--- src/rtl/anim_sequencer.sv ---
// anim_sequencer: sprite-animation frame sequencer.
// A clock divider produces the frame-step tick; a small FSM (IDLE/PLAY/PAUSE/DONE)
// steps the frame index in loop, ping-pong, one-shot or hold mode, and a
// registered sprite-ROM address {frame, pix_y, pix_x} is produced for the pixel path.
// Optional build macro ANIM_SEQUENCER_FRAME_SYNC_EN adds a vsync input; the
// displayed frame then only updates on vsync to avoid mid-screen tearing.
module anim_sequencer #(
  parameter int FRAMES   = 16,
  parameter int TICK_DIV = 33554432,
  parameter int ADDR_X_W = 8,
  parameter int ADDR_Y_W = 8,
  localparam int FRAME_W = (FRAMES > 1) ? $clog2(FRAMES) : 1
) (
  input  logic                                 clk,
  input  logic                                 rst_n,
  input  logic                                 start,
  input  logic                                 stop,
  input  logic                                 pause,
  input  logic [1:0]                           mode,
  input  logic [ADDR_X_W-1:0]                  pix_x,
  input  logic [ADDR_Y_W-1:0]                  pix_y,
`ifdef ANIM_SEQUENCER_FRAME_SYNC_EN
  input  logic                                 vsync,
`endif
  output logic [FRAME_W-1:0]                   frame,
  output logic [FRAME_W+ADDR_Y_W+ADDR_X_W-1:0] rom_addr,
  output logic                                 busy,
  output logic                                 step_tick,
  output logic                                 done
);

  localparam int CNT_W = $clog2(TICK_DIV);
  localparam logic [CNT_W-1:0]   LAST    = CNT_W'(TICK_DIV - 1);
  localparam logic [CNT_W-1:0]   LAST_M1 = CNT_W'(TICK_DIV - 2);
  localparam logic [CNT_W-1:0]   C_ONE   = CNT_W'(1);
  localparam logic [FRAME_W-1:0] F_LAST  = FRAME_W'(FRAMES - 1);
  localparam logic [FRAME_W-1:0] F_ONE   = FRAME_W'(1);

  typedef enum logic [1:0] {IDLE, PLAY, PAUSE, DONE} state_t;
  typedef enum logic [1:0] {M_LOOP, M_PING, M_ONCE, M_HOLD} mode_t;

  state_t             state;
  mode_t              mode_q;
  logic [CNT_W-1:0]   cnt;
  logic [FRAME_W-1:0] frame_i;
  logic               dir_up;

  // Playback FSM: divider, frame stepping and registered status pulses.
  // step_tick is registered one cycle ahead so it is high exactly during the
  // PLAY cycle whose counter value is LAST. A step already announced by
  // step_tick completes even if pause rises in that same cycle.
  always_ff @(posedge clk or negedge rst_n) begin
    if (!rst_n) begin
      state     <= IDLE;
      mode_q    <= M_LOOP;
      cnt       <= '0;
      frame_i   <= '0;
      dir_up    <= 1'b1;
      busy      <= 1'b0;
      step_tick <= 1'b0;
      done      <= 1'b0;
    end else begin
      step_tick <= 1'b0;
      done      <= 1'b0;
      if (stop) begin
        state   <= IDLE;
        cnt     <= '0;
        frame_i <= '0;
        dir_up  <= 1'b1;
        busy    <= 1'b0;
      end else if (start) begin
        state   <= PLAY;
        mode_q  <= mode_t'(mode);
        cnt     <= '0;
        frame_i <= '0;
        dir_up  <= 1'b1;
        busy    <= 1'b1;
      end else begin
        unique case (state)
          PLAY: begin
            state     <= pause ? PAUSE : PLAY;
            step_tick <= !pause && (cnt == LAST_M1);
            if (cnt == LAST) begin
              cnt <= '0;
              unique case (mode_q)
                M_LOOP: frame_i <= (frame_i == F_LAST) ? '0 : frame_i + F_ONE;
                M_PING: begin
                  if (FRAMES > 1) begin
                    if (dir_up) begin
                      if (frame_i == F_LAST) begin
                        dir_up  <= 1'b0;
                        frame_i <= frame_i - F_ONE;
                      end else begin
                        frame_i <= frame_i + F_ONE;
                      end
                    end else begin
                      if (frame_i == '0) begin
                        dir_up  <= 1'b1;
                        frame_i <= frame_i + F_ONE;
                      end else begin
                        frame_i <= frame_i - F_ONE;
                      end
                    end
                  end
                end
                M_ONCE: begin
                  if (frame_i == F_LAST) begin
                    state <= DONE;
                    busy  <= 1'b0;
                    done  <= 1'b1;
                  end else begin
                    frame_i <= frame_i + F_ONE;
                  end
                end
                M_HOLD: frame_i <= frame_i;
              endcase
            end else if (!pause) begin
              cnt <= cnt + C_ONE;
            end
          end
          PAUSE: begin
            if (!pause) begin
              state     <= PLAY;
              step_tick <= (cnt == LAST);
            end
          end
          default: state <= state;
        endcase
      end
    end
  end

`ifdef ANIM_SEQUENCER_FRAME_SYNC_EN
  logic [FRAME_W-1:0] frame_disp;

  // Displayed frame: loaded from the internal index only on vsync.
  always_ff @(posedge clk or negedge rst_n) begin
    if (!rst_n)             frame_disp <= '0;
    else if (stop || start) frame_disp <= '0;
    else if (vsync)         frame_disp <= frame_i;
  end

  assign frame = frame_disp;
`else
  assign frame = frame_i;
`endif

  // Sprite-ROM address, registered every cycle.
  always_ff @(posedge clk or negedge rst_n) begin
    if (!rst_n) rom_addr <= '0;
    else        rom_addr <= {frame, pix_y, pix_x};
  end

endmodule

--- config.mk ---
export PLATFORM = ihp-sg13g2
export DESIGN_NAME = anim_sequencer
export DESIGN_NICKNAME = d
export VERILOG_FILES = /design/src/rtl/anim_sequencer.sv
export SDC_FILE = /design/constraint.sdc
export NUM_CORES = 1
export LEC_CHECK = 0
export ABC_AREA = 1
export ABC_CLOCK_PERIOD_IN_PS = 1550
export BUFFER_PORTS_ARGS = -buffer_cell sg13g2_buf_1
export CAP_MARGIN = 0
export CORE_MARGIN = 17
export CORE_UTILIZATION = 56
export DETAILED_ROUTE_END_ITERATION = 10
export HOLD_SLACK_MARGIN = 0.1
export PLACE_DENSITY = 0.82
export RECOVER_POWER = 100
export SLEW_MARGIN = 20
export SYNTH_ARGS = -nofsm -noshare
export SYNTH_HDL_FRONTEND = slang
export SYNTH_SLANG_ARGS = --single-unit
--- constraint.sdc ---
create_clock -name clk -period 1.55 [get_ports clk]
set_clock_uncertainty 0.2 [all_clocks]
set_input_delay 0.155 -clock clk [delete_from_list [all_inputs] [get_ports clk]]
set_output_delay 0.155 -clock clk [all_outputs]
set_load 0.01 [all_outputs]
--- ihp-sg13g2_excerpts/config.mk ---
# Some lines of ihp-sg13g2/config.mk
# The design's config.mk overrides what is set with ?=.
export DONT_USE_CELLS += \
sg13g2_lgcp_1 \
sg13g2_sighold \
sg13g2_slgcp_1 \
sg13g2_dfrbp_2
export IO_PLACER_V ?= Metal2
export IO_PLACER_H ?= Metal3
export CORE_MARGIN ?= 17.5
export PLACE_DENSITY ?= 0.65
export MIN_ROUTING_LAYER    ?= Metal2
export MAX_ROUTING_LAYER    ?= Metal5
--- ihp-sg13g2_excerpts/tech.lef ---
# Some lines of ihp-sg13g2/lef/sg13g2_tech.lef
LAYER Metal1
  TYPE ROUTING ;
  DIRECTION HORIZONTAL ;
  PITCH 0.42 ;
  WIDTH 0.16 ;
END Metal1
LAYER Metal2
  TYPE ROUTING ;
  DIRECTION VERTICAL ;
  PITCH 0.48 ;
  WIDTH 0.20 ;
END Metal2
LAYER Metal3
  TYPE ROUTING ;
  DIRECTION HORIZONTAL ;
  PITCH 0.42 ;
  WIDTH 0.20 ;
END Metal3
LAYER Metal4
  TYPE ROUTING ;
  DIRECTION VERTICAL ;
  PITCH 0.48 ;
  WIDTH 0.20 ;
END Metal4
LAYER Metal5
  TYPE ROUTING ;
  DIRECTION HORIZONTAL ;
  PITCH 0.42 ;
  WIDTH 0.20 ;
END Metal5
# Some lines of ihp-sg13g2/lef/sg13g2_stdcell.lef
SITE CoreSite
  CLASS CORE ;
  SIZE 0.48 BY 3.78 ;
END CoreSite
--- ihp-sg13g2_excerpts/setRC.tcl ---
# Some lines of ihp-sg13g2/setRC.tcl
# kohm/um and pF/um, for estimates until the routed wires are extracted.
set_layer_rc -layer Metal2 -resistance 2.53519E-03 -capacitance 1.69121E-04
set_layer_rc -layer Metal3 -resistance 1.54329E-03 -capacitance 1.82832E-04
set_layer_rc -layer Metal4 -resistance 6.31424E-04 -capacitance 1.66454E-04
set_layer_rc -layer Metal5 -resistance 6.84051E-04 -capacitance 8.57431E-05
set_wire_rc -signal -resistance 2.07259E-03 -capacitance 1.73072E-04
set_wire_rc -clock -resistance 2.48603E-03 -capacitance 1.44812E-04
--- ihp-sg13g2_excerpts/cells.lib ---
/* Parts of the Liberty data used for synthesis and timing (excerpt, values as in the source).
   Cells: for some kinds of gate, the type with the most total area after synthesis of the first
   run. Some cells of the worst setup path after layout of the first run are included. Some of that
   path's arcs have their delay table, with only the index points near the path's slews and loads.
   Of an arc's conditions, only those that set its delay on the path are kept. The other tables are
   samples, cut to their first index points. Other cells, attributes and tables are omitted. */
/* ihp-sg13g2/lib/sg13g2_stdcell_typ_1p20V_25C.lib */
library (sg13g2_stdcell_typ_1p20V_25C) {
  delay_model : table_lookup;
  capacitive_load_unit (1,pf);
  leakage_power_unit : "1pW";
  time_unit : "1ns";
  voltage_unit : "1V";
  input_threshold_pct_fall : 50;
  input_threshold_pct_rise : 50;
  nom_temperature : 25;
  nom_voltage : 1.2;
  output_threshold_pct_fall : 50;
  output_threshold_pct_rise : 50;
  slew_lower_threshold_pct_fall : 20;
  slew_lower_threshold_pct_rise : 20;
  slew_upper_threshold_pct_fall : 80;
  slew_upper_threshold_pct_rise : 80;
  operating_conditions (sg13g2_stdcell_typ_1p20V_25C) {
    process : 1;
    temperature : 25;
    voltage : 1.2;
  }
  power_lut_template (POWER_7x7ds1) {
    variable_1 : input_transition_time;
    variable_2 : total_output_net_capacitance;
  }
  lu_table_template (TIMING_DELAY_7x7ds1) {
    variable_1 : input_net_transition;
    variable_2 : total_output_net_capacitance;
  }
  power_lut_template (passive_POWER_7x1ds1) {
    variable_1 : input_transition_time;
  }
  cell (sg13g2_a21oi_1) {
    area : 9.072;
    pin (Y) {
      direction : "output";
      function : "!((A1*A2)+B1)";
      max_capacitance : 0.3;
      timing () {
        related_pin : "B1";
        timing_sense : negative_unate;
        timing_type : combinational;
        when : "(A1 * !A2)";
        cell_fall (TIMING_DELAY_7x7ds1) {
          index_1 ("0.0186, 0.0966, 0.174");
          index_2 ("0.001, 0.0234");
          values ( \
            "0.0222611, 0.0743531", \
            "0.0440485, 0.120523", \
            "0.0556424, 0.155019" \
          );
        }
      }
    }
    pin (A1) {
      direction : "input";
      capacitance : 0.00301392;
      rise_capacitance : 0.00298592;
      fall_capacitance : 0.00304192;
    }
    pin (A2) {
      direction : "input";
      capacitance : 0.00304949;
      rise_capacitance : 0.00309582;
      fall_capacitance : 0.00300316;
    }
    pin (B1) {
      direction : "input";
      capacitance : 0.00287829;
      rise_capacitance : 0.0029488;
      fall_capacitance : 0.00280779;
    }
  }
  cell (sg13g2_buf_8) {
    area : 23.5872;
    pin (X) {
      direction : "output";
      function : "A";
      max_capacitance : 2.4;
      timing () {
        related_pin : "A";
        timing_sense : positive_unate;
        timing_type : combinational;
        cell_fall (TIMING_DELAY_7x7ds1) {
          index_1 ("0.0186, 0.0966, 0.174");
          index_2 ("0.001, 0.1872");
          values ( \
            "0.0630408, 0.128584", \
            "0.100198, 0.166951", \
            "0.124937, 0.193854" \
          );
        }
      }
    }
    pin (A) {
      direction : "input";
      capacitance : 0.00856578;
      rise_capacitance : 0.00870885;
      fall_capacitance : 0.00842272;
    }
  }
  cell (sg13g2_dfrbpq_1) {
    area : 48.9888;
    cell_leakage_power : 510.516;
    pin (Q) {
      direction : "output";
      function : "IQ";
      max_capacitance : 0.3;
      timing () {
        related_pin : "CLK";
        timing_sense : non_unate;
        timing_type : rising_edge;
        cell_rise (TIMING_DELAY_7x7ds1) {
          index_1 ("0.0186, 0.0966");
          index_2 ("0.001, 0.0234, 0.039");
          values ( \
            "0.156312, 0.221556, 0.264872", \
            "0.193883, 0.259702, 0.303134" \
          );
        }
      }
    }
    pin (CLK) {
      direction : "input";
      capacitance : 0.00276968;
      rise_capacitance : 0.00296935;
      fall_capacitance : 0.00253673;
      internal_power () {
        rise_power (passive_POWER_7x1ds1) {
          index_1 ("0.0186, 0.0966");
          values ( \
            "0.0110468, 0.0106605" \
          );
        }
      }
    }
    pin (D) {
      direction : "input";
      capacitance : 0.00141962;
      rise_capacitance : 0.00140953;
      fall_capacitance : 0.00142972;
    }
    pin (RESET_B) {
      direction : "input";
      capacitance : 0.00508666;
      rise_capacitance : 0.00509659;
      fall_capacitance : 0.00507838;
    }
    ff (IQ,IQN) {
      clear : "RESET_B'";
      clocked_on : "CLK";
      next_state : "D";
    }
  }
  cell (sg13g2_nand2_1) {
    area : 7.2576;
    cell_leakage_power : 81.2456;
    pin (Y) {
      direction : "output";
      function : "!(A*B)";
      max_capacitance : 0.3;
      internal_power () {
        related_pin : "B";
        rise_power (POWER_7x7ds1) {
          index_1 ("0.0186, 0.0966, 0.174");
          index_2 ("0.001, 0.0234");
          values ( \
            "0.00191815, 0.00206323", \
            "0.00176814, 0.00192937", \
            "0.00188254, 0.00186873" \
          );
        }
      }
    }
    pin (A) {
      direction : "input";
      capacitance : 0.00288593;
      rise_capacitance : 0.00292764;
      fall_capacitance : 0.00284422;
    }
    pin (B) {
      direction : "input";
      capacitance : 0.00297812;
      rise_capacitance : 0.00309603;
      fall_capacitance : 0.0028602;
    }
  }
  cell (sg13g2_nand2_2) {
    area : 10.8864;
    pin (Y) {
      direction : "output";
      function : "!(A*B)";
      max_capacitance : 0.6;
      timing () {
        related_pin : "A";
        timing_sense : negative_unate;
        timing_type : combinational;
        cell_fall (TIMING_DELAY_7x7ds1) {
          index_1 ("0.0186, 0.0966");
          index_2 ("0.001, 0.0468");
          values ( \
            "0.027759, 0.128487", \
            "0.0486642, 0.169885" \
          );
        }
      }
      timing () {
        related_pin : "B";
        timing_sense : negative_unate;
        timing_type : combinational;
        cell_fall (TIMING_DELAY_7x7ds1) {
          index_1 ("0.0186, 0.0966, 0.174");
          index_2 ("0.001, 0.0468");
          values ( \
            "0.0335398, 0.133185", \
            "0.0573555, 0.170153", \
            "0.0707263, 0.201703" \
          );
        }
      }
    }
    pin (A) {
      direction : "input";
      capacitance : 0.00559162;
      rise_capacitance : 0.00568422;
      fall_capacitance : 0.00549903;
    }
    pin (B) {
      direction : "input";
      capacitance : 0.00571313;
      rise_capacitance : 0.00595231;
      fall_capacitance : 0.00547395;
    }
  }
  cell (sg13g2_nand3_1) {
    area : 9.072;
    pin (Y) {
      direction : "output";
      function : "!(A*B*C)";
      max_capacitance : 0.3;
      timing () {
        related_pin : "A";
        timing_sense : negative_unate;
        timing_type : combinational;
        cell_rise (TIMING_DELAY_7x7ds1) {
          index_1 ("0.0186, 0.0966");
          index_2 ("0.001, 0.0234");
          values ( \
            "0.0256186, 0.0893872", \
            "0.0492942, 0.132368" \
          );
        }
      }
    }
    pin (A) {
      direction : "input";
      capacitance : 0.00287977;
      rise_capacitance : 0.00291574;
      fall_capacitance : 0.0028438;
    }
    pin (B) {
      direction : "input";
      capacitance : 0.00300949;
      rise_capacitance : 0.00311491;
      fall_capacitance : 0.00290407;
    }
    pin (C) {
      direction : "input";
      capacitance : 0.00297917;
      rise_capacitance : 0.00310025;
      fall_capacitance : 0.00285809;
    }
  }
  cell (sg13g2_nor2_1) {
    area : 7.2576;
    cell_leakage_power : 82.9235;
    pin (Y) {
      direction : "output";
      function : "!(A+B)";
      max_capacitance : 0.3;
      timing () {
        related_pin : "B";
        timing_sense : negative_unate;
        timing_type : combinational;
        cell_rise (TIMING_DELAY_7x7ds1) {
          index_1 ("0.0186, 0.0966");
          index_2 ("0.001, 0.0234");
          values ( \
            "0.0354437, 0.167884", \
            "0.0583183, 0.203188" \
          );
        }
      }
    }
    pin (A) {
      direction : "input";
      capacitance : 0.00304068;
      rise_capacitance : 0.00301218;
      fall_capacitance : 0.00306918;
    }
    pin (B) {
      direction : "input";
      capacitance : 0.00291906;
      rise_capacitance : 0.00299277;
      fall_capacitance : 0.00284534;
    }
  }
}
# == After elaboration in Yosys (flattened, before gate mapping) ==
# Cells that the tools add are included.
# op_classes
n_addsub,3
n_eq_ne,12
muxes,47
n_bitwise,1
n_reduce_logical,16
# ops
operator,n
two-way mux 25 bit,5
"== test 25 bit, second input constant",2
two-way mux 4 bit,9
"adder 25 x 1 -> 25 bit, second input constant",1
two-way mux 1 bit,23
nonzero test 3 bit,5
two-way mux 2 bit,7
case mux 4 bit (3 select lines),1
"inequality test 4 bit, second input constant",2
AND reduction 4 bit,2
"== test 2 bit, second input constant",3
AND reduction 2 bit,3
"adder 4 x 1 -> 4 bit, second input constant",1
"== test 2 x 1 -> 1 bit, second input constant",2
"== test 4 bit, second input constant",1
logical NOT 4 bit,1
"inequality test 4 x 3 -> 1 bit, second input constant",1
case mux 2 bit (2 select lines),1
nonzero test 4 bit,1
"subtractor 4 x 1 -> 4 bit, second input constant",1
"inequality test 3 bit, second input constant",1
AND reduction 3 bit,1
logical NOT 2 bit,1
case mux 1 bit (2 select lines),1
other kinds (3),3
# totals
reg_bits,57
out_inout_bits,27
elab_cells,88

# == Longest topological paths before layout ==
# Gate-level depths: netlist of the first run.
# depth
word_depth,8
mapped_depth,10
depth_no_buf,10

# == Worst setup path after synthesis of the first run ==
# OpenSTA, ideal clock, no wires.
# synth_timing
kind,register to register
startpoint,reg cnt[1]
endpoint,reg cnt[14]
setup_time_ps,125
t_arrival_ps,1048
required_ps,1225
path_slack_ps,178
path_stages_with_launch,9
cell_sequence,dfrbpq_1 -> nand2_2 -> nor2_2 -> nand4_1 -> nor2b_2 -> nand3_1 -> nand2b_2 -> nand3_1 -> a21oi_1
# synth_between
elab_chain_len,6
word_cells_on_any_way,9
classes_between,add/sub: 1; eq/ne: 2; mux: 5; reduce/logical: 1
# synth_lines
element,line_no,rtl
from (decl),44,logic [CNT_W-1:0] cnt;
from (signal assigned),118,cnt <= cnt + C_ONE;
adder 25 x 1 -> 25 bit,118,
two-way mux 25 bit,117,end else if (!pause) begin
two-way mux 25 bit,83,if (cnt == LAST) begin
two-way mux 25 bit,79,unique case (state)
two-way mux 25 bit,71,end else if (start) begin
two-way mux 25 bit,65,if (stop) begin
# Parallel ways exist; a longest one is shown, timed or not. The select of a mux whose other input is x is not followed.
# A chain may end at the register's enable or synchronous reset.

# == Worst setup path in the final report of the first run ==
# layout_timing
startpoint,reg cnt[14]
endpoint,reg cnt[17]
# The elaborated chain is that of the path after synthesis.

# == Cells and area after synthesis of the first run, for the excerpt's cell types ==
# synth_cells_by_type
cell_type,n,total_area_um2
dfrbpq_1,57,2792.4
nand2_1,59,428.2
nor2_1,45,326.6
nand3_1,22,199.6
a21oi_1,20,181.4
nand2_2,3,32.7
buf_8,1,23.6
types not in the excerpt (15),118,985.1
all cells,325,4969.5

# == Worst setup path after layout of the first run, arc by arc ==
# Loads are pin plus wire capacitance. Wire resistance can move a delay away from a plain table lookup.
# layout_path_start
kind,register to register
launch_clock_arrival_ns,0.3315
# layout_arcs
cell_type,pins,edges,input_wire_delay_ns,input_slew_ns,fanout,load_cap_pF,cell_delay_ns,out_arrival_ns
dfrbpq_1,CLK to Q,rise to rise,0.0000,0.0308,3,0.0191,0.2148,0.5464
nand2_2,B to Y,rise to fall,0.0003,0.0851,2,0.0104,0.0766,0.6233
nor2_1,A to Y,fall to rise,0.0001,0.0532,1,0.0070,0.0883,0.7117
nand2_2,A to Y,rise to fall,0.0000,0.0758,4,0.0220,0.0960,0.8077
nor3_2,C to Y,fall to rise,0.0005,0.0828,2,0.0086,0.1008,0.9090
nand3_1,C to Y,rise to fall,0.0001,0.0962,2,0.0069,0.1200,1.0290
nand3_1,A to Y,fall to rise,0.0000,0.0857,2,0.0128,0.0880,1.1171
nand2_2,A to Y,rise to fall,0.0002,0.0733,3,0.0193,0.0883,1.2056
buf_1,A to X,fall to fall,0.0002,0.0816,3,0.0203,0.1276,1.3334
buf_8,A to X,fall to fall,0.0002,0.0717,8,0.0448,0.1035,1.4371
nor2_1,B to Y,fall to rise,0.0012,0.0327,1,0.0088,0.0862,1.5245
a21oi_1,B1 to Y,rise to fall,0.0001,0.0890,1,0.0072,0.0623,1.5869
# layout_capture
t_arrival_ns,1.5870
required_ns,1.5520
path_slack_ns,-0.0350

==> summary.txt, run 1 <==
Status
  • Status: finished, violations left
  • Failing checks: max-fanout violations, negative setup slack

STA
  • Fmax: 0.631 GHz
  • PnR worst setup slack: -0.0350 ns
  • Max-slew headroom: 90.8%
  • Final period util: 102%
  • Final Hold Fails: 0
  • Pins Over Slew Limit: 0
  • Least-Margin Pin Slew: 0.231 ns
  • Final setup viols: 2
  • RSZ-0062 raised after global routing: true
  • Minimum clock period: 1.59 ns
  • Hold slack: 0.116 ns
  • Max-fanout violation count: 1

Power and ir drop
  • P_leak: 158 nW
  • PD cells: 523 nW/um2
  • Maximum vdd drop: 8080 uV

Logic synthesis
  • Number of synthesized register bits: 57
  • Top_reg_cell synth: dfrbpq_1
  • Post-synthesis sequential area ratio: 56.2%
  • Synth unique cells: 22
  • Syn nets: 348
  • Syn Area/Cell: 15.3 um2
  • Mapped Area: 4970 um2
  • Gate Count Post-Synth: 325
  • Synth warnings: 1

Placement
  • I/O Buffers: 49
  • Hpwl dp: 6.72 mm
  • DP Cell Count: 407
  • Pre-CTS setup slack: -0.00311 ns
  • RePlAce Congestion: 0.498

Cells and area
  • Non-Filler Instances: 491
  • Layout Utilization: 82.8%
  • Most common cell after layout, fill and taps aside: buf_1
  • Most frequent cells in the layout: buf_1 (93), dfrbpq_1 (52), nand2_1 (51)
  • # diodes: 0
  • Share of cells above drive strength 1: 11.6%
  • Area growth syn-to-layout: 41.4%
  • Nets: 509

Routing
  • Drt wl/cell: 25.3 um
  • Routed WL: 12.4 mm
  • Vias: 3038
  • DR iter-0 viols: 283
  • DRC Markers: 0
  • Vias/cell: 6.19
  • First-pass DRT Iterations: 5
  • Antenna Violating Nets Remaining: 0

CTS
  • Clock-pin slew on the worst setup and hold paths: 0.03 ns
  • H-tree levels: 4
  • TritonCTS clock tree: built
  • CTS Buffer Depth: 2
  • Clock latency on the worst-skew pair: 0.33 ns
  • TritonCTS Buffers: 17
  • Root Buffer: buf_4
  • Num Clock Sinks: 57

Floorplan
  • Die ar.: 16400 um2
  • Initial core utilization: 58.5%
  • Cell Rows: 24
  • I/O Pins: 50
  • Core outline area: 8490 um2
  • Die width: 128 um
  • Tap Cells: 0
  • Die H: 128 um

Critical path
  • Reg2reg path depth: 11
  • Reg2reg start: cnt[14]
  • Worst setup EP type: register
  • Crit path launch type: register
  • Worst R2R Setup Slack: -0.04 ns
  • Worst r2r dst: cnt[17]
  • Crit path max fanout: 8
  • Required time at the worst-slack endpoint: 1.55 ns
  • Setup CP Type: reg2reg
  • WP data arrival: 1.59 ns

Run
  • Maximum capacitance violations: 0

Global route
  • Total GRT Usage: 9.67%
  • Largest net degree at the start of global routing: 17
  • GRT overflow: 0
  • Initial antenna violation count: 0
  • Number of global-route vias before repair: 2669
  • First-pass GRT wire length: 17.2 mm

Worst hold path
  • HP Start: frame[3]
  • Hold Path End: rom_addr[19]
  • Hold Path Class: reg2reg
  • Hold Path Depth: 0
-- layout make-up --
type | instances | area [um2]
inverter | 38 | 209
clock buffer | 17 | 392
multi-input combinational | 222 | 1960
sequential | 57 | 2800
fill | 283 | 1460
timing repair buffer | 150 | 1630
clock inverter | 7 | 38.1
-- synth_stat cells (3+ instances only) --
cell	n	area [um2]
inv_1	38	207
nand3b_1	5	63.5
nand3_1	22	200
dfrbpq_1	57	2790
nor2_1	45	327
nor3_1	14	127
buf_2	5	45.4
nand2b_1	8	72.6
nand2_2	3	32.7
a22oi_1	3	32.5
o21ai_1	31	281
a21oi_1	20	181
nand4_1	4	43.5
nand2_1	59	428
-- worst max-delay path: stages, from the launching register on --
cell,delay [ns]
dfrbpq_1,0.21
nand2_2,0.08
nor2_1,0.09
nand2_2,0.10
nor3_2,0.10
nand3_1,0.12
nand3_1,0.09
nand2_2,0.09
buf_1,0.13
buf_8,0.10
nor2_1,0.09
a21oi_1,0.06
-- kinds of logic (layout without fill, tap and decap cells) --
group	count (synthesis)	after routing	synth area share (%)
compound gates	54	54	9.97
buf+inv	46	212	5.84
flops	57	57	56.2
mux	1	1	0.365
simple gates	167	167	27.6
-- repair_timing --
action,in CTS,in global routing
setup buffers,0,14
hold endpoints to repair,47,0
cloned,0,0
hold buffers,47,0
gates resized for setup,2,37
endpoints found under the setup margin,12,33
pin swaps,0,11
-- state kept, by name (all words and copies together), names as in the netlist --
signal     cells
step_tick      1
state          2
mode_q         2
busy           1
done           1
frame          4
cnt           25
rom_addr      20
dir_up         1
-- power by group --
group          switching (mW)  total [mW]  internal [mW]
Combinational           0.176       0.348          0.172
Sequential             0.0329        2.10           2.07
Clock                   0.437        1.23          0.790
Total                   0.645        3.68           3.03
-- per-stage QoR --
stage / TNS [ns] / total power [mW] / cell area (um2)
finish: -0.0553 / 3.68 / 7030
detailed placement: -0.00313 / 2.33 / 5550
CTS: 0 / 3.63 / 6750
floorplan: 0 / 2.23 / 4970
global placement: 0 / 2.32 / 5550
global route: -2.46 / 3.80 / 7030
-- metal layers --
layer | up-vias | global-route usage, % | routed length, um
Metal5 | - | 0 | 2
Metal4 | 2 | 0.174 | 1200
Metal3 | 181 | 12.2 | 4360
Metal2 | 1416 | 28.4 | 6870
Metal1 | 1439 | - | -
-- how the worst max path moves through the flow --
stage | depth (start not counted) | from | to | slack, ns
finish | 11 | cnt[14] | cnt[17] | -0.04
global placement | 9 | cnt[0] | cnt[1] | 0.07
detailed placement | 9 | cnt[0] | cnt[20] | -0.003
CTS | 9 | cnt[14] | cnt[0] | 0.02
floorplan | 8 | cnt[1] | cnt[14] | 0.18
global route | 10 | cnt[14] | state[1] | -0.15
(Power assumes the default switching activity.)
==> run 2, diff against run 1 <==
ABC_AREA = not set   (was 1)
CORE_UTILIZATION = 50   (was 56)
PLACE_DENSITY = 0.74   (was 0.82)
==> summary.txt, run 2 <==
Critical path
  • Worst r2r dst: cnt[6]
  • Crit path max fanout: 6 (-2)
  • Reg2reg start: cnt[20]
  • Worst R2R Setup Slack: 0.03 ns (+0.07 ns)
  • Worst setup EP type: register
  • Crit path buf inv count: 4 (+2)
  • WP data arrival: 1.54 ns (-0.05 ns)
  • CP max stage cell: dlygate4sd3_1
  • Worst-path cell chain: buf_1 > dlygate4sd3_1 > nor2_1 > dlygate4sd3_1 > buf_2 > nand4_1 > nor2_1
  • Setup CP Type: in2reg
  • Required time at the worst-slack endpoint: 1.54 ns (about the same)
  • Crit path launch type: input port
  • Worst path max stage delay: 0.43 ns (+0.22 ns)
  • Crit-path leading delay family: buffers and inverters
  • Reg2reg path depth: 8 (-3)

Logic synthesis
  • Post-synthesis sequential area ratio: 56.8% (+0.60 points)
  • Top-count cell post-synth: dfrbpq_1
  • Syn nets: 299 (-14%)
  • Top_reg_cell synth: dfrbpq_1
  • Area fraction of the dominant cell type after synthesis: 56.8% (+0.60 points)
  • Cell taking the most area after synthesis: dfrbpq_1
  • Number of synthesized register bits: 57 (unchanged)
  • Synth cell count leaders: dfrbpq_1 (57), nor2_1 (27), o21ai_1 (26), a21oi_1 (24), nand2_1 (16)
  • Gate Count Post-Synth: 276 (-15%)
  • Leading post-synthesis cells by cell area: dfrbpq_1 (57%), o21ai_1 (4.8%), a21oi_1 (4.4%), nor2_1 (4.0%), nand4_1 (2.7%)
  • Mapped Area: 4920 um2 (-1.1%)
  • Syn Area/Cell: 17.8 um2 (+17%)
  • Synth unique cells: 29 (+32%)
  • Synth warnings: 1 (unchanged)

Floorplan
  • Tap Cells: 0 (unchanged)
  • Die width: 133 um (+3.9%)
  • Core outline area: 9340 um2 (+10%)
  • Die H: 133 um (+3.9%)
  • Die ar.: 17700 um2 (+7.9%)
  • I/O Pins: 50 (unchanged)
  • Cell Rows: 25 (+4.2%)
  • Initial core utilization: 52.6% (-5.9 points)

STA
  • Least-Margin Pin Slew: 0.280 ns (+0.0497 ns)
  • Final Hold Fails: 0 (unchanged)
  • Pins Over Slew Limit: 0 (unchanged)
  • Fmax: 0.647 GHz (+2.5%)
  • PnR worst setup slack: 0.00434 ns (+0.0394 ns)
  • Max-slew headroom: 88.8% (-2.0 points)
  • Final period util: 99.7% (-2.5 points)
  • Post-Route Setup TNS: 0 ns (+0.0553 ns)
  • Final setup viols: 0 (-2)
  • Minimum clock period: 1.55 ns (-0.0394 ns)
  • Max-fanout violation count: 1 (unchanged)

Global route
  • Metal3 Use GR: 11.2% (-0.98 points)
  • First-pass GRT wire length: 16.8 mm (-2.1%)
  • Largest net degree at the start of global routing: 17 (unchanged)
  • Grt Metal2 use: 24.2% (-4.1 points)
  • Initial antenna violation count: 0 (unchanged)
  • GRT overflow: 0 (unchanged)
  • Gr busiest metal: Metal2
  • Routing usage on Metal4: 0% (-0.17 points)
  • Number of global-route vias before repair: 2558 (-4.2%)
  • Total GRT Usage: 8.46% (-1.2 points)

Run
  • Maximum capacitance violations: 0 (unchanged)

Cells and area
  • Share of cells above drive strength 1: 9.41% (-2.2 points)
  • # diodes: 0 (unchanged)
  • Layout Utilization: 74.4% (-8.3 points)
  • Most common cell after layout, fill and taps aside: buf_1
  • Area growth syn-to-layout: 41.4% (about the same)
  • Nets: 475 (-6.7%)
  • Post-route cell area: 6950 um2 (-1.0%)
  • Top reg by flops: cnt
  • Max FFs per register: 25 (unchanged)
  • Non-Filler Instances: 457 (-6.9%)
  • Fillcell total: 385 (+36%)
  • Most frequent cells in the layout: buf_1 (108), dfrbpq_1 (50), dlygate4sd3_1 (46)

Status
  • Failing checks: max-fanout violations
  • Status: finished, violations left

Routing
  • Vias/cell: 5.91 (-4.4%)
  • Routed WL: 10.8 mm (-13%)
  • Drt wl/cell: 23.7 um (-6.4%)
  • DR iter-0 viols: 267 (-5.7%)
  • Vias: 2702 (-11%)
  • Antenna Violating Nets Remaining: 0 (unchanged)
  • DRC Markers: 0 (unchanged)
  • First-pass DRT Iterations: 4 (-1)
  • Routed wl Metal3: 4.02 mm (-8.0%)
  • Wl on Metal2: 6.23 mm (-9.3%)
  • Metal4 wire len: 581 um (-51%)

CTS
  • Clock latency on the worst-skew pair: 0.33 ns (about the same)
  • CTS Buffer Depth: 2 (unchanged)
  • H-tree levels: 4 (unchanged)
  • TritonCTS clock tree: built
  • Num Clock Sinks: 57 (unchanged)
  • TritonCTS Buffers: 17 (unchanged)
  • Root Buffer: buf_4
  • Clock-pin slew on the worst setup and hold paths: 0.03 ns (about the same)

Power and ir drop
  • P_leak: 205 nW (+30%)
  • PD cells: 494 nW/um2 (-5.5%)
  • Maximum vdd drop: 5490 uV (-32%)

Placement
  • RePlAce Congestion: 0.471 (-5.5%)
  • Pre-CTS setup slack: 0.0211 ns (+0.0242 ns)
  • Placed Area: 5590 um2 (+0.69%)
  • DP Cell Count: 364 (-11%)
  • Hpwl dp: 6.90 mm (+2.6%)
  • I/O Buffers: 49 (unchanged)

Worst hold path
  • HP Start: cnt[20]
  • Hold Path Class: reg2reg
  • Hold Path Depth: 2 (+2)
  • Hold Path End: cnt[20]
## run 2: logic make-up (layout without fill, tap and decap cells)
kind of cell	Yosys count	in the layout	synth area share, %
flip-flops	57	57	56.8
XOR/XNOR	5	5	1.48
AND/OR/NAND/NOR	131	131	26.3
multiplexers	4	4	1.48
AO/OA/AOI/OAI	57	57	11.2
buffers and inverters	22	203	2.77
## run 2: area by class of cell
| type | instances | area (um2) | area share, % |
|---|---|---|---|
| inverter | 14 | 76.2 | 1.10 |
| clock buffer | 17 | 392 | 5.64 |
| timing repair buffer | 165 | 1650 | 23.7 |
| multi-input combinational | 197 | 2000 | 28.7 |
| sequential | 57 | 2810 | 40.3 |
| clock inverter | 7 | 38.1 | 0.548 |
## run 2: timing repair
action / 4_1_cts / 5_1_grt
setup buffers: 0 / 23
endpoints found under the hold margin: 36 / 0
setup endpoints to repair: 0 / 29
gates resized for setup: 0 / 14
hold buffers: 46 / 0
## run 2: worst max-delay path by stage
stage,cells past startpoint,end,from
2_1_floorplan,5,frame[2],cnt[16]
3_3_place_gp,6,cnt[10],cnt[11]
3_5_place_dp,7,cnt[1],cnt[5]
4_1_cts,7,cnt[1],cnt[5]
5_1_grt,8,cnt[6],cnt[6]
6_report,7,step_tick,stop
## run 2: power by group
part / internal (mW) / switching (mW) / total, mW
clock: 0.789 / 0.450 / 1.24
sequential: 2.01 / 0.0107 / 2.02
combinational: 0.103 / 0.0786 / 0.181
total: 2.90 / 0.539 / 3.44
## run 2: metrics by stage
stage | hold slack [ns] | power [mW]
after floorplan | -0.0128 | 2.07
after global placement | 0.0186 | 2.14
after detailed placement | 0.0225 | 2.14
after CTS | 0.125 | 3.43
after global routing | 0.131 | 3.54
final | 0.121 | 3.44
## run 2: worst min-delay path: cells and delay by family (launching register included)
family,cells,cell delay [ns]
DFF,1,0.19
AOI/OAI and AO/OA,2,0.10
## run 2: routing by layer
metal,vias to the layer above,share of wire (%)
Metal4,2,5.4
Metal3,108,37
Metal2,1198,58
Metal1,1394,-
Metal5,-,0.055
==> run 3, diff against run 2 <==
REMOVE_ABC_BUFFERS = 1   (was not set)
==> summary.txt, run 3 (same netlist as run 2, synthesis figures left out) <==
CTS
  • H-tree levels: 4 (unchanged)
  • Clock-pin slew on the worst setup and hold paths: 0.03 ns (about the same)
  • TritonCTS Buffers: 17 (unchanged)
  • Clock latency on the worst-skew pair: 0.32 ns (about the same)
  • CTS Buffer Depth: 2 (unchanged)
  • Num Clock Sinks: 57 (unchanged)
  • Root Buffer: buf_4
  • TritonCTS clock tree: built

Floorplan
  • Die H: 133 um (unchanged)
  • Die width: 133 um (unchanged)
  • Tap Cells: 0 (unchanged)
  • I/O Pins: 50 (unchanged)
  • Die ar.: 17700 um2 (unchanged)
  • Core outline area: 9340 um2 (unchanged)
  • Initial core utilization: 52.6% (unchanged)
  • Cell Rows: 25 (unchanged)

Worst hold path
  • Hold Path End: cnt[20]
  • Hold Path Depth: 2 (unchanged)
  • Hold Path Class: reg2reg
  • HP Start: cnt[20]

Critical path
  • Reg2reg path depth: 8 (unchanged)
  • Setup CP Type: in2reg
  • Reg2reg start: cnt[11]
  • Worst R2R Setup Slack: 0.01 ns (-0.02 ns)
  • Worst path max stage delay: 0.41 ns (-0.02 ns)
  • CP max stage cell: dlygate4sd3_1
  • Crit path max fanout: 1 (-5)
  • Crit-path leading delay family: buffers and inverters
  • Worst r2r dst: frame[0]
  • Worst setup EP type: register
  • WP data arrival: 1.56 ns (+0.02 ns)
  • Crit path buf inv count: 4 (unchanged)
  • Required time at the worst-slack endpoint: 1.55 ns (about the same)
  • Crit path launch type: input port
  • Top cell by count, worst path: dlygate4sd3_1
  • Worst-path cell chain: dlygate4sd3_1 > buf_1 > nand2_1 > dlygate4sd3_1 > o21ai_1 > dlygate4sd3_1

Routing
  • Vias: 2906 (+7.5%)
  • First-pass DRT Iterations: 4 (unchanged)
  • DRC Markers: 0 (unchanged)
  • Routed WL: 12.9 mm (+19%)
  • Antenna Violating Nets Remaining: 0 (unchanged)
  • DR iter-0 viols: 380 (+42%)
  • Drt wl/cell: 29.2 um (+23%)
  • Vias/cell: 6.56 (+11%)

Cells and area
  • Share of cells above drive strength 1: 11.5% (+2.1 points)
  • Top reg by flops: cnt
  • Most frequent cells in the layout: buf_1 (86), dfrbpq_1 (50), dlygate4sd3_1 (49)
  • Nets: 461 (-2.9%)
  • Max FFs per register: 25 (unchanged)
  • # diodes: 0 (unchanged)
  • Non-Filler Instances: 443 (-3.1%)
  • Most common cell after layout, fill and taps aside: buf_1
  • Area growth syn-to-layout: 41.3%
  • Post-route cell area: 6950 um2 (-0.10%)

Global route
  • Total GRT Usage: 9.94% (+1.5 points)
  • Number of global-route vias before repair: 2802 (+9.5%)
  • GRT overflow: 0 (unchanged)
  • Largest net degree at the start of global routing: 17 (unchanged)
  • First-pass GRT wire length: 19.5 mm (+16%)
  • Initial antenna violation count: 0 (unchanged)

STA
  • Fmax: 0.643 GHz (-0.64%)
  • Final Hold Fails: 0 (unchanged)
  • Hold slack: 0.119 ns (-0.00227 ns)
  • Post-Route Setup TNS: -0.00561 ns (-0.00561 ns)
  • Final period util: 100% (+0.64 points)
  • RSZ-0062 raised after global routing: true
  • Final setup viols: 1 (+1)
  • Max-slew headroom: 89.2% (+0.42 points)
  • Least-Margin Pin Slew: 0.270 ns (-0.0105 ns)
  • PnR worst setup slack: -0.00561 ns (-0.00995 ns)
  • Minimum clock period: 1.56 ns (+0.00995 ns)
  • Pins Over Slew Limit: 0 (unchanged)
  • Max-fanout violation count: 1 (unchanged)

Placement
  • Hpwl dp: 6.73 mm (-2.5%)
  • Placed Area: 5520 um2 (-1.2%)
  • RePlAce Congestion: 0.455 (-3.4%)
  • I/O Buffers: 49 (unchanged)
  • DP Cell Count: 358 (-1.6%)

Status
  • Status: finished, violations left
  • Failing checks: max-fanout violations, negative setup slack

Power and ir drop
  • Gate power share: 5.6% (+0.3 points)
  • Net Sw Frac: 16.6% (+0.90 points)
  • Maximum vdd drop: 5220 uV (-5.0%)
  • Psw: 0.576 mW (+6.9%)
  • P_leak: 212 nW (+3.1%)
  • Internal: 2.90 mW (about the same)
  • PD cells: 501 nW/um2 (+1.2%)
  • Clk pwr share: 36.2% (+0.2 points)
  • Seq pwr share: 58.1% (-0.6 points)

Run
  • Maximum capacitance violations: 0 (unchanged)
## run 3: changes by cell type in the layout (fill, tap and decap cells not counted), moves of 2 or more
| cell | before | now |
|---|---|---|
| a21oi_2 | 3 | 5 |
| dlygate4sd3_1 | 46 | 49 |
| a21oi_1 | 23 | 21 |
| buf_1 | 108 | 86 |
| buf_4 | 3 | 5 |
## run 3: final cells by class
class,instances,area [um2]
multi-input cells,197,2020
fillers,354,2400
clock buffers,17,392
flip-flops and latches,57,2810
repair buffers,151,1610
inverters,14,76.2
clock inverters,7,38.1
## run 3: power groups by stage
| stage | Combinational (mW) | Sequential (mW) | Clock (mW) |
|---|---|---|---|
| final | 0.195 | 2.02 | 1.26 |
| after global routing | 0.207 | 2.02 | 1.35 |
| after CTS | 0.178 | 2.02 | 1.25 |
| after detailed placement | 0.101 | 2.04 | 0 |
| after global placement | 0.0989 | 2.04 | 0 |
| after floorplan | 0.0307 | 2.04 | 0 |
## run 3: worst reg2reg max path, delay by kind of cell (launching register included)
| kind | cells | stage delay [ns] |
|---|---|---|
| and+or+nand+nor | 4 | 0.56 |
| buffers and inverters | 3 | 0.33 |
| DFF | 1 | 0.19 |
| xor gates and xnor gates | 1 | 0.11 |
## run 3: per-stage QoR
stage,util (%),setup WS (ns),total power [mW]
2_1_floorplan,-,-0.0921,2.07
6_report,74.3,-0.00561,3.48
5_1_grt,74.3,-0.0900,3.58
4_1_cts,72.2,0.00522,3.45
3_5_place_dp,59.1,0.0205,2.14
3_3_place_gp,59.1,0.0354,2.13
## run 3: timing repair
item	CTS	global route
hold buffers	49	1
setup buffers	0	12
endpoints found under the hold margin	34	1
gates resized for setup	0	27
setup endpoints to repair	0	32
## run 3: worst max-delay path by stage
stage | startpoint | end | slack (ns) | cells after the start
4_1_cts | cnt[5] | cnt[3] | 0.005 | 7
6_report | mode[0] | mode_q[0] | -0.006 | 6
5_1_grt | cnt[11] | frame[0] | -0.09 | 8
3_3_place_gp | cnt[5] | cnt[10] | 0.04 | 6
3_5_place_dp | cnt[5] | cnt[3] | 0.02 | 7
2_1_floorplan | cnt[0] | cnt[6] | -0.09 | 5
## run 3: metal layers
layer / routed length (um) / GRT usage (%) / vias to the layer above
Metal5: 24 / 0 / -
Metal4: 1090 / 0.132 / 4
Metal3: 5670 / 15.0 / 171
Metal2: 6140 / 26.0 / 1373
Metal1: - / - / 1358
